$ cat src/rtl/lb_pkg.sv
// Shared types and constants for the lookup-pipeline localbus master.
// Holds the FSM state encoding, bus direction encodings and engine-select field.
// No logic; imported by the controller and its wait timer.
package lb_pkg;

   typedef enum logic [2:0] {
      IDLE    = 3'd0,
      ADDR    = 3'd1,
      SETUP   = 3'd2,
      ACCESS  = 3'd3,
      RELEASE = 3'd4,
      RESP    = 3'd5
   } lb_state_e;

   localparam logic LB_RD = 1'b1;
   localparam logic LB_WR = 1'b0;

   // Address bits [18:16] pick the search engine inside the lookup block.
   localparam int ENGINE_SEL_LSB = 16;
   localparam int ENGINE_SEL_W   = 3;

   function automatic logic [ENGINE_SEL_W-1:0] engine_sel(input logic [31:0] addr);
      return addr[ENGINE_SEL_LSB +: ENGINE_SEL_W];
   endfunction

endpackage

$ cat src/rtl/lb_wait_timer.sv
// Wait counter shared by the ACCESS and RELEASE phases of a localbus cycle.
// Latency: expiry flag is combinational from the count register.
// Backpressure: none; clear has priority over enable.
module lb_wait_timer #(
   parameter int TIMEOUT_CYCLES = 255,
   parameter int CNT_W          = 8
) (
   input  logic clk,
   input  logic reset,
   input  logic clr_i,
   input  logic en_i,
   output logic expired_o
);

   logic [CNT_W-1:0] cnt_q;

   // Count waited cycles; restart whenever a new wait phase begins.
   always_ff @(posedge clk or posedge reset) begin
      if (reset) begin
         cnt_q <= '0;
      end else if (clr_i) begin
         cnt_q <= '0;
      end else if (en_i) begin
         cnt_q <= cnt_q + 1'b1;
      end
   end

   assign expired_o = (cnt_q == CNT_W'(TIMEOUT_CYCLES - 1));

endmodule

$ cat src/rtl/localbus_master_ctrl.sv
// Localbus master: one register command at a time, ALE/CS/ACK sequencing, timeout.
// Latency: 5 cycles minimum from acceptance to the one-cycle response pulse.
// Backpressure: cmd_ready only in IDLE; response has no backpressure.
module localbus_master_ctrl
   import lb_pkg::*;
#(
   parameter int TIMEOUT_CYCLES = 255,
   parameter int CNT_W          = 8
) (
   input  logic        clk,
   input  logic        reset,
   input  logic        cmd_valid,
   output logic        cmd_ready,
   input  logic        cmd_rd,
   input  logic [31:0] cmd_addr,
   input  logic [31:0] cmd_wdata,
   output logic        rsp_valid,
   output logic [31:0] rsp_rdata,
   output logic        rsp_timeout,
   output logic [15:0] err_cnt,
   output logic        localbus_cs_n,
   output logic        localbus_rd_wr,
   output logic [31:0] localbus_data,
   output logic        localbus_ale,
   input  logic        localbus_ack_n,
   input  logic [31:0] localbus_data_out
);

   lb_state_e   state_q, state_d;
   logic        rd_q, rd_d;
   logic [31:0] wdata_q, wdata_d;
   logic [31:0] rdata_q, rdata_d;
   logic        to_q, to_d;
   logic        tmr_clr, tmr_en, tmr_exp;

   logic        cs_n_q, cs_n_d;
   logic        ale_q, ale_d;
   logic        rd_wr_q, rd_wr_d;
   logic [31:0] data_q, data_d;
   logic        rsp_valid_q, rsp_valid_d;
   logic        rsp_timeout_q, rsp_timeout_d;
   logic [31:0] rsp_rdata_q, rsp_rdata_d;
   logic [15:0] err_cnt_q, err_cnt_d;

   lb_wait_timer #(
      .TIMEOUT_CYCLES(TIMEOUT_CYCLES),
      .CNT_W         (CNT_W)
   ) u_timer (
      .clk      (clk),
      .reset    (reset),
      .clr_i    (tmr_clr),
      .en_i     (tmr_en),
      .expired_o(tmr_exp)
   );

   assign cmd_ready = (state_q == IDLE);

   // State and latched command/result registers.
   always_ff @(posedge clk or posedge reset) begin
      if (reset) begin
         state_q <= IDLE;
         rd_q    <= LB_RD;
         wdata_q <= '0;
         rdata_q <= '0;
         to_q    <= 1'b0;
      end else begin
         state_q <= state_d;
         rd_q    <= rd_d;
         wdata_q <= wdata_d;
         rdata_q <= rdata_d;
         to_q    <= to_d;
      end
   end

   // Next-state logic: ack_n is only looked at from the first ACCESS cycle on.
   always_comb begin
      state_d = state_q;
      rd_d    = rd_q;
      wdata_d = wdata_q;
      rdata_d = rdata_q;
      to_d    = to_q;
      tmr_clr = 1'b0;
      tmr_en  = 1'b0;
      unique case (state_q)
         IDLE: begin
            if (cmd_valid) begin
               rd_d    = cmd_rd;
               wdata_d = cmd_wdata;
               rdata_d = '0;
               to_d    = 1'b0;
               state_d = ADDR;
            end
         end
         ADDR: state_d = SETUP;
         SETUP: begin
            tmr_clr = 1'b1;
            state_d = ACCESS;
         end
         ACCESS: begin
            if (!localbus_ack_n) begin
               rdata_d = (rd_q == LB_RD) ? localbus_data_out : '0;
               tmr_clr = 1'b1;
               state_d = RELEASE;
            end else if (tmr_exp) begin
               to_d    = 1'b1;
               rdata_d = '0;
               state_d = RELEASE;
            end else begin
               tmr_en = 1'b1;
            end
         end
         RELEASE: begin
            if (to_q || localbus_ack_n) begin
               state_d = RESP;
            end else if (tmr_exp) begin
               to_d    = 1'b1;
               rdata_d = '0;
               state_d = RESP;
            end else begin
               tmr_en = 1'b1;
            end
         end
         RESP: state_d = IDLE;
         default: state_d = IDLE;
      endcase
   end

   // Output decode from the next state so every bus/response pin leaves a flop.
   always_comb begin
      cs_n_d        = (state_d != ACCESS);
      ale_d         = (state_d == ADDR);
      rd_wr_d       = (state_d == ACCESS) ? rd_d : LB_RD;
      data_d        = '0;
      rsp_valid_d   = (state_d == RESP);
      rsp_timeout_d = (state_d == RESP) && to_d;
      rsp_rdata_d   = (state_d == RESP) ? rdata_d : '0;
      err_cnt_d     = err_cnt_q;
      // The address is only live on cmd_addr in the accept cycle, so the
      // bus data register itself is what holds it through ADDR.
      if (state_d == ADDR) begin
         data_d = cmd_addr;
      end else if (state_d == ACCESS && rd_d == LB_WR) begin
         data_d = wdata_d;
      end
      if (rsp_timeout_d && err_cnt_q != 16'hFFFF) begin
         err_cnt_d = err_cnt_q + 16'd1;
      end
   end

   // Output registers; reset drops chip select immediately.
   always_ff @(posedge clk or posedge reset) begin
      if (reset) begin
         cs_n_q        <= 1'b1;
         ale_q         <= 1'b0;
         rd_wr_q       <= LB_RD;
         data_q        <= '0;
         rsp_valid_q   <= 1'b0;
         rsp_timeout_q <= 1'b0;
         rsp_rdata_q   <= '0;
         err_cnt_q     <= '0;
      end else begin
         cs_n_q        <= cs_n_d;
         ale_q         <= ale_d;
         rd_wr_q       <= rd_wr_d;
         data_q        <= data_d;
         rsp_valid_q   <= rsp_valid_d;
         rsp_timeout_q <= rsp_timeout_d;
         rsp_rdata_q   <= rsp_rdata_d;
         err_cnt_q     <= err_cnt_d;
      end
   end

   assign localbus_cs_n  = cs_n_q;
   assign localbus_ale   = ale_q;
   assign localbus_rd_wr = rd_wr_q;
   assign localbus_data  = data_q;
   assign rsp_valid      = rsp_valid_q;
   assign rsp_timeout    = rsp_timeout_q;
   assign rsp_rdata      = rsp_rdata_q;
   assign err_cnt        = err_cnt_q;

endmodule

$ cat config.mk
export PLATFORM = asap7
export DESIGN_NAME = localbus_master_ctrl
export DESIGN_NICKNAME = d
export VERILOG_FILES = /design/src/rtl/lb_pkg.sv /design/src/rtl/lb_wait_timer.sv /design/src/rtl/localbus_master_ctrl.sv
export SDC_FILE = /design/constraint.sdc
export NUM_CORES = 1
export LEC_CHECK = 0
export ABC_AREA = 1
export BUFFER_PORTS_ARGS = -buffer_cell BUFx4_ASAP7_75t_R
export CAP_MARGIN = 20
export CELL_PAD_IN_SITES_DETAIL_PLACEMENT = 1
export CELL_PAD_IN_SITES_GLOBAL_PLACEMENT = 1
export CORE_MARGIN = 1.2
export CORE_UTILIZATION = 48
export CORNER = TC
export CTS_BUF_LIST = BUFx8_ASAP7_75t_R BUFx16f_ASAP7_75t_R
export DETAILED_ROUTE_END_ITERATION = 7
export PLACE_DENSITY = 0.85
export SKIP_LAST_GASP = 1
export SLEW_MARGIN = 30
export SYNTH_ARGS = -nofsm -noshare
export SYNTH_HDL_FRONTEND = slang
export SYNTH_SLANG_ARGS = --single-unit
export TNS_END_PERCENT = 1
$ cat constraint.sdc
# times in ps, capacitances in fF
create_clock -name clk -period 2020 [get_ports clk]
set_clock_uncertainty 15 [all_clocks]
set_input_delay 101 -clock clk [delete_from_list [all_inputs] [get_ports clk]]
set_output_delay 101 -clock clk [all_outputs]
set_load 5 [all_outputs]
==> results of run 1 <==
==> cells in the final DEF, fill, tap and decap left out, types with 6 or more instances in the layout <==
cell         count
AND3x1           8
AO21x1          42
AOI21x1         42
BUFx16f         19
BUFx4          186
BUFx6f           6
DFFASRHQNx1    162
INVx1          198
INVx2            6
INVx3            6
NAND2x1         79
NAND2x2         36
NOR2x1          56
OAI21x1         18
OAI22x1         32
OR3x1            8
TIEHIx1        162
XOR2x2          10
==> per-layer routing <==
layer | vias up | track usage
M1 | 2789 | -
M2 | 3997 | 0.1811
M3 | 393 | 0.1857
M4 | 153 | 0.03484
M5 | 0 | 0.04328
M6 | 0 | 0
M7 | - | 0
==> Yosys cell counts <==
library cell	count	area [µm²]
NOR2x2	3	0.4374
XOR2x1	1	0.1750
BUFx4f	2	0.2333
AND2x2	4	0.3499
BUFx12f	3	0.7873
AOI22x1	1	0.1458
NAND2x2	36	5.249
BUFx3	8	0.6998
OR4x1	1	0.1021
AO22x1	1	0.1312
NOR2x1	56	4.899
OAI21x1	18	2.100
OA21x2	1	0.1021
AND3x1	8	0.6998
INVx3	3	0.2187
AND4x2	1	0.1166
NAND3x1	3	0.4811
OAI22x1	32	4.666
INVx4	1	0.08748
AOI21x1	42	4.899
AO32x1	1	0.1166
OR2x2	1	0.08748
DFFASRHQNx1	162	61.41
OR3x1	8	0.6998
AO21x1	43	3.762
NAND3x2	1	0.2916
BUFx2	14	1.021
NOR3x2	1	0.2916
INVx2	6	0.3499
XOR2x2	10	1.604
TIEHIx1	1	0.04374
AO21x2	1	0.1021
BUFx6f	2	0.2916
NOR3x1	3	0.4811
INVx1	198	8.661
AND2x4	2	0.2916
NAND2x1	79	6.911
==> stage by stage <==
step / setup WS [ps] / cells / power (mW) / hold WS (ps)
floorplan: 1285 / 919 / 0.2441 / 38.82
global placement: 1531 / 1192 / 0.2648 / 40.18
detailed placement: 1554 / 1197 / 0.2703 / 41.26
CTS: 1555 / 1229 / 0.3777 / 31.62
global route: 1559 / 1235 / 0.3915 / 19.32
finish: 1572 / 1235 / 0.3792 / 21.16
==> kinds of logic after synthesis <==
| logic type | count (synthesis) | synth area share |
|---|---|---|
| buffers and inverters | 237 | 0.1093 |
| AND/OR/NAND/NOR | 207 | 0.1893 |
| flip-flops | 162 | 0.5435 |
| AO/OA/AOI/OAI | 140 | 0.1418 |
| XOR/XNOR | 11 | 0.01574 |
| other | 1 | 0.0003871 |
==> flip-flops by register name (all words and copies together) (netlist names) <==
register,count
err_cnt,16
rdata_q,32
rsp_rdata,32
to_q,1
localbus_cs_n,1
state_q,3
rsp_timeout,1
rsp_valid,1
u_timer.cnt_q,8
localbus_rd_wr,1
rd_q,1
wdata_q,32
localbus_ale,1
localbus_data,32
==> worst max-delay path by stage <==
stage / startpoint / endpoint / slack, ps / cells past startpoint
after floorplan: reset / localbus_cs_n / 1285 / 1
after global placement: u_timer.cnt_q[0] / rdata_q[0] / 1531 / 9
after detailed placement: cmd_valid / localbus_data[2] / 1554 / 6
after CTS: state_q[0] / localbus_data[29] / 1555 / 6
after global routing: state_q[0] / localbus_data[31] / 1559 / 8
final: state_q[0] / localbus_data[31] / 1572 / 8
==> worst register-to-register path, stage delays in order, from the launching register on <==
cell and delay, ps:
DFFASRHQNx1 77, AND3x1 40, NAND2x2 77, BUFx3 70, BUFx16f 36, BUFx16f 36, NOR2x1 26, AO21x1 29
OAI22x1 15
==> final cells by class <==
class | count | area share
clock buffer | 19 | 0.03774
clock inverter | 13 | 0.01255
inverter | 208 | 0.06244
multi-input combinational | 358 | 0.2615
sequential | 162 | 0.4096
tap | 112 | 0.02179
tie | 162 | 0.04727
timing repair buffer | 201 | 0.1471
==> where the power goes <==
part | leakage (nW) | internal (mW) | switching, mW | total [mW]
combinational | 79.9 | 0.0561 | 0.0948 | 0.151
sequential | 25.8 | 0.112 | 0.00915 | 0.121
clock | 10.4 | 0.0627 | 0.0445 | 0.107
total | 116 | 0.231 | 0.148 | 0.379
==> qor.yml, run 1 <==
run_status:
  status: "finished, final reports clean"
synthesis:
  yosys_warnings: 1
  netlist_area_um2: 113.0
  synthCells: 758
  synth_area_per_cell_um2: 0.1491
  yosysSeqAreaShare: 0.5435
  ys_ff_latch: 162
  ys_types: 37
place:
  post-dp-hpwl_um: 1683
  place_area_um2: 140.4
  routabilityCongestion: 0.5502
  port_buffers: 186
detailed_routing:
  top_layer: "M5"
  drt_iter0_markers: 124
  ant_nets: 0
  first_pass_iters: 4
  wirelength_um: 2379
  drt-vias-per-instance: 5.937
  wl_per_cell_um: 1.926
  wl_m4_um: 203
  route.detailed.drc: 0
  vias: 7332
  wl_m2_um: 793
  wl_m3_um: 1217
global_route:
  globalRouteOverflowTotal: 0
  grt_max_degree: 89
  grt_pass1_vias: 7245
  grt_pass1_wl_um: 3694
  grt_util_all_layers: 0.09046
floorplanning:
  core-area_um2: 231.1
  die_width_um: 17.74
  initial_core_util: 0.4890
  rows: 56
  dieArea_um2: 314.8
  ios: 187
  die_h_um: 17.74
timing:
  finalSetupViolCount: 0
  finalCritPeriodShare: 0.2218
  relSlewSlack: 0.3433
  rsz0062_at_grt: "no"
  hold_viol: 0
  fin_setup_tns_ps: 0
  fmax_ghz: 2.232
  slew_violations: 0
  tightestPinTransition_ps: 210.1
  period_needed_ps: 448.1
setup_path:
  reg2reg_from: "state_q[0]"
  cp.buffers_inverters: 3
  start_kind: "flop"
  critPathMaxStageDelay_ps: 77
  r2r_slack_ps: 1572
  cp_max_fo: 34
  required_ps: 2054
  reg2reg_depth: 8
  worst-endpoint-arrival_ps: 482
  crit_type: "flop to flop"
  cpLargestDelayFamily: "simple AND/OR/NAND/NOR gates"
  end_kind: "flop"
  crit_chain: "AND3x1 > NAND2x2 > BUFx3 > BUFx16f > BUFx16f > NOR2x1 > AO21x1 > OAI22x1"
  r2r_end: "localbus_data[31]"
  crit_path_frequent_cell: "BUFx16f"
  cp_slowest_cell: "DFFASRHQNx1"
cells_and_area:
  fillers: 1663
  nNetsFinal: 1211
  insertedDiodeCount: 0
  finalCoreUtilization: 0.6488
  seq_area_um2: 61.41
  drive_above_1_share: 0.2716
  area_growth_pct: 32.67
  multi_input_area_um2: 39.21
  final_area_um2: 149.9
clock_network:
  cts_tree: "done"
  cts_sinks: 162
  htreeDepth: 4
  postCtsHoldBufs: 0
  post-cts-setup-buffers: 0
  clock_latency_ps: 79
  cts_buffers: 17
  cts_max_path_buffers: 2
  clockRootBuffer: "BUFx8"
  clk_pin_slew_ps: 16
  cts.repair.resized: 0
run:
  drv_cap: 0
min_path:
  holdCritPathClass: "input pin to async pin"
pwr:
  powerDensity_nw_per_um2: 2529
  peakVddDrop_mv: 1.135
  p_leak_nw: 116.1
No activity file was read; power rests on OpenSTA's default activity.
==> inputs of run 2 (changes only) <==
CORE_UTILIZATION = 44   (was 48)
PLACE_DENSITY = 0.79   (was 0.85)
clock period = 440 ps   (was 2020 ps; I/O delays follow)
==> run 2 against run 1 <==
Compared with the run above:
- the flow now finishes with violations (hold timing)
- via count is 31% higher
- power rose to 5.1 times the previous value
- first-iteration DRC count grew 7.3%
- die area increased by 7.8%
- sequential share of layout area shrank 5.4 points
- worst hold slack worse by 22 ps
- count of clock-buffer cells in the layout shrank 2
- non-clock buffer count grew 299
- combinational power rose to 5.6 times the previous value
- worst setup slack got worse by 1600 ps
==> qor.yml, run 2 (synthesis results as in run 1) <==
floorplanning:
  die_width_um: 18.43
  core-area_um2: 249.5
  die_h_um: 18.43
  rows: 58
  initial_core_util: 0.4530
  ios: 187
  dieArea_um2: 339.5
global_route:
  grt_max_degree: 99
  grt_util_all_layers: 0.1099
  use_m2: 0.2101
  busiest_layer: "M3"
  globalRouteOverflowTotal: 0
  use_m4: 0.03240
  use_m3: 0.2528
  grt_pass1_vias: 9029
  grt_pass1_wl_um: 4801
place:
  place_inst: 1204
  post-dp-hpwl_um: 1696
  routabilityCongestion: 0.5429
  port_buffers: 186
  place_area_um2: 140.8
clock_network:
  postCtsHoldBufs: 249
  cts_sinks: 162
  cts_tree: "done"
  cts.repair.resized: 0
  cts_buffers: 17
  htreeDepth: 4
  post-cts-setup-buffers: 0
  clk_pin_slew_ps: 15
  cts_max_path_buffers: 2
  clockRootBuffer: "BUFx8"
  clock_latency_ps: 83
timing:
  finalCritPeriodShare: 0.9627
  hold_viol: 1
  tightestPinTransition_ps: 140.8
  relSlewSlack: 0.5599
  period_needed_ps: 423.6
  rsz0062_at_grt: "no"
  finalSetupViolCount: 0
  fin_setup_tns_ps: 0
  timing.hold.ws_ps: -0.5687
  slew_violations: 0
  fmax_ghz: 2.361
setup_path:
  worst-endpoint-arrival_ps: 467
  crit_type: "flop to flop"
  cp_max_fo: 52
  end_kind: "flop"
  start_kind: "flop"
  required_ps: 484
cells_and_area:
  layout_common_cells: "299 x BUFx2, 198 x INVx1, 186 x BUFx4"
  drive_above_1_share: 0.4248
  fin_cells: 1538
  fillers: 1928
  final_common_cell: "BUFx2"
  insertedDiodeCount: 0
  nNetsFinal: 1510
  final_area_um2: 172.5
  area_growth_pct: 52.63
pwr:
  pwr-share-comb: 0.439
  power_frac_seq: 0.294
  total_power_mw: 1.924
  p_int_mw: 1.130
  peakVddDrop_mv: 5.257
  powerDensity_nw_per_um2: 11160
  p_sw_uw: 793.4
  p_leak_nw: 138.2
  swShare: 0.4124
  p_clk_frac: 0.268
detailed_routing:
  ant_nets: 0
  vias: 9605
  drt-vias-per-instance: 6.245
  wl_per_cell_um: 2.493
  route.detailed.drc: 0
  wirelength_um: 3835
  first_pass_iters: 4
  drt_iter0_markers: 133
run_status:
  status: "finished with violations"
  violations: "hold timing"
run:
  drv_cap: 0
min_path:
  holdCritPathClass: "input pin to async pin"
==> run 2: cell count changes in the layout (fill, tap and decap cells not counted) <==
cell,change
BUFx12f,-2
BUFx16f,-2
BUFx2,+299
BUFx24,+1
BUFx3,+3
BUFx8,-2
CKINVDCx6p67,+3
CKINVDCx8,+2
INVx3,-3
INVx4,+1
INVx5,-1
==> run 2: critical path, cell delays in order, from the launching register on <==
cell	delay (ps)
DFFASRHQNx1	77
AND3x1	39
NAND2x2	18
BUFx6f	20
BUFx24	27
BUFx24	47
NOR2x1	18
BUFx2	23
AO21x1	30
OAI22x1	16
BUFx2	24
==> run 2: area by class of cell <==
cell class	instances	area, µm²	area share
clock buffer	17	5.307	0.03077
tap	116	3.383	0.01961
multi-input combinational	358	39.21	0.2273
timing repair buffer	500	43.38	0.2515
clock inverter	15	3.339	0.01936
tie	162	7.086	0.04109
sequential	162	61.41	0.3561
inverter	208	9.360	0.05427
==> run 2: per-stage QoR <==
stage | utilization | setup slack [ps] | hold WS [ps]
floorplan | - | 92.20 | 11.44
global placement | 0.5645 | 81.38 | 36.91
detailed placement | 0.5645 | 76.40 | 37.44
CTS | 0.6719 | 62.30 | -27.27
global route | 0.6914 | 27.54 | -0.8291
finish | 0.6914 | 16.41 | -0.5687
==> run 2: metal layers <==
metal  up-vias  wire (µm)
M7           -          1
M2        5333       1183
M1        3387          -
M6           2          0
M5           6        229
M3         708       2120
M4         169        300
==> run 2: final timing paths <==
kind                          startpoint           endpoint  slack [ps]  cells after the start
setup / recovery              state_q[0]  localbus_data[27]          16                     10
hold / removal                     reset       rsp_rdata[4]        -0.6                      5
setup reg to reg              state_q[0]  localbus_data[27]          16                     10
hold reg to reg              err_cnt[15]        err_cnt[15]          42                      1
max in group asynchronous          reset     localbus_rd_wr         285                      6
min in group clk           cmd_wdata[21]        wdata_q[21]         0.5                      5
==> run 2: power by group through the flow <==
| stage | registers [mW] | logic, mW | clock network [mW] |
|---|---|---|---|
| 6_report | 0.565 | 0.844 | 0.515 |
| 2_1_floorplan | 0.554 | 0.566 | 0 |
| 3_3_place_gp | 0.560 | 0.668 | 0 |
| 5_1_grt | 0.569 | 0.875 | 0.529 |
| 4_1_cts | 0.555 | 0.777 | 0.505 |
| 3_5_place_dp | 0.561 | 0.675 | 0 |
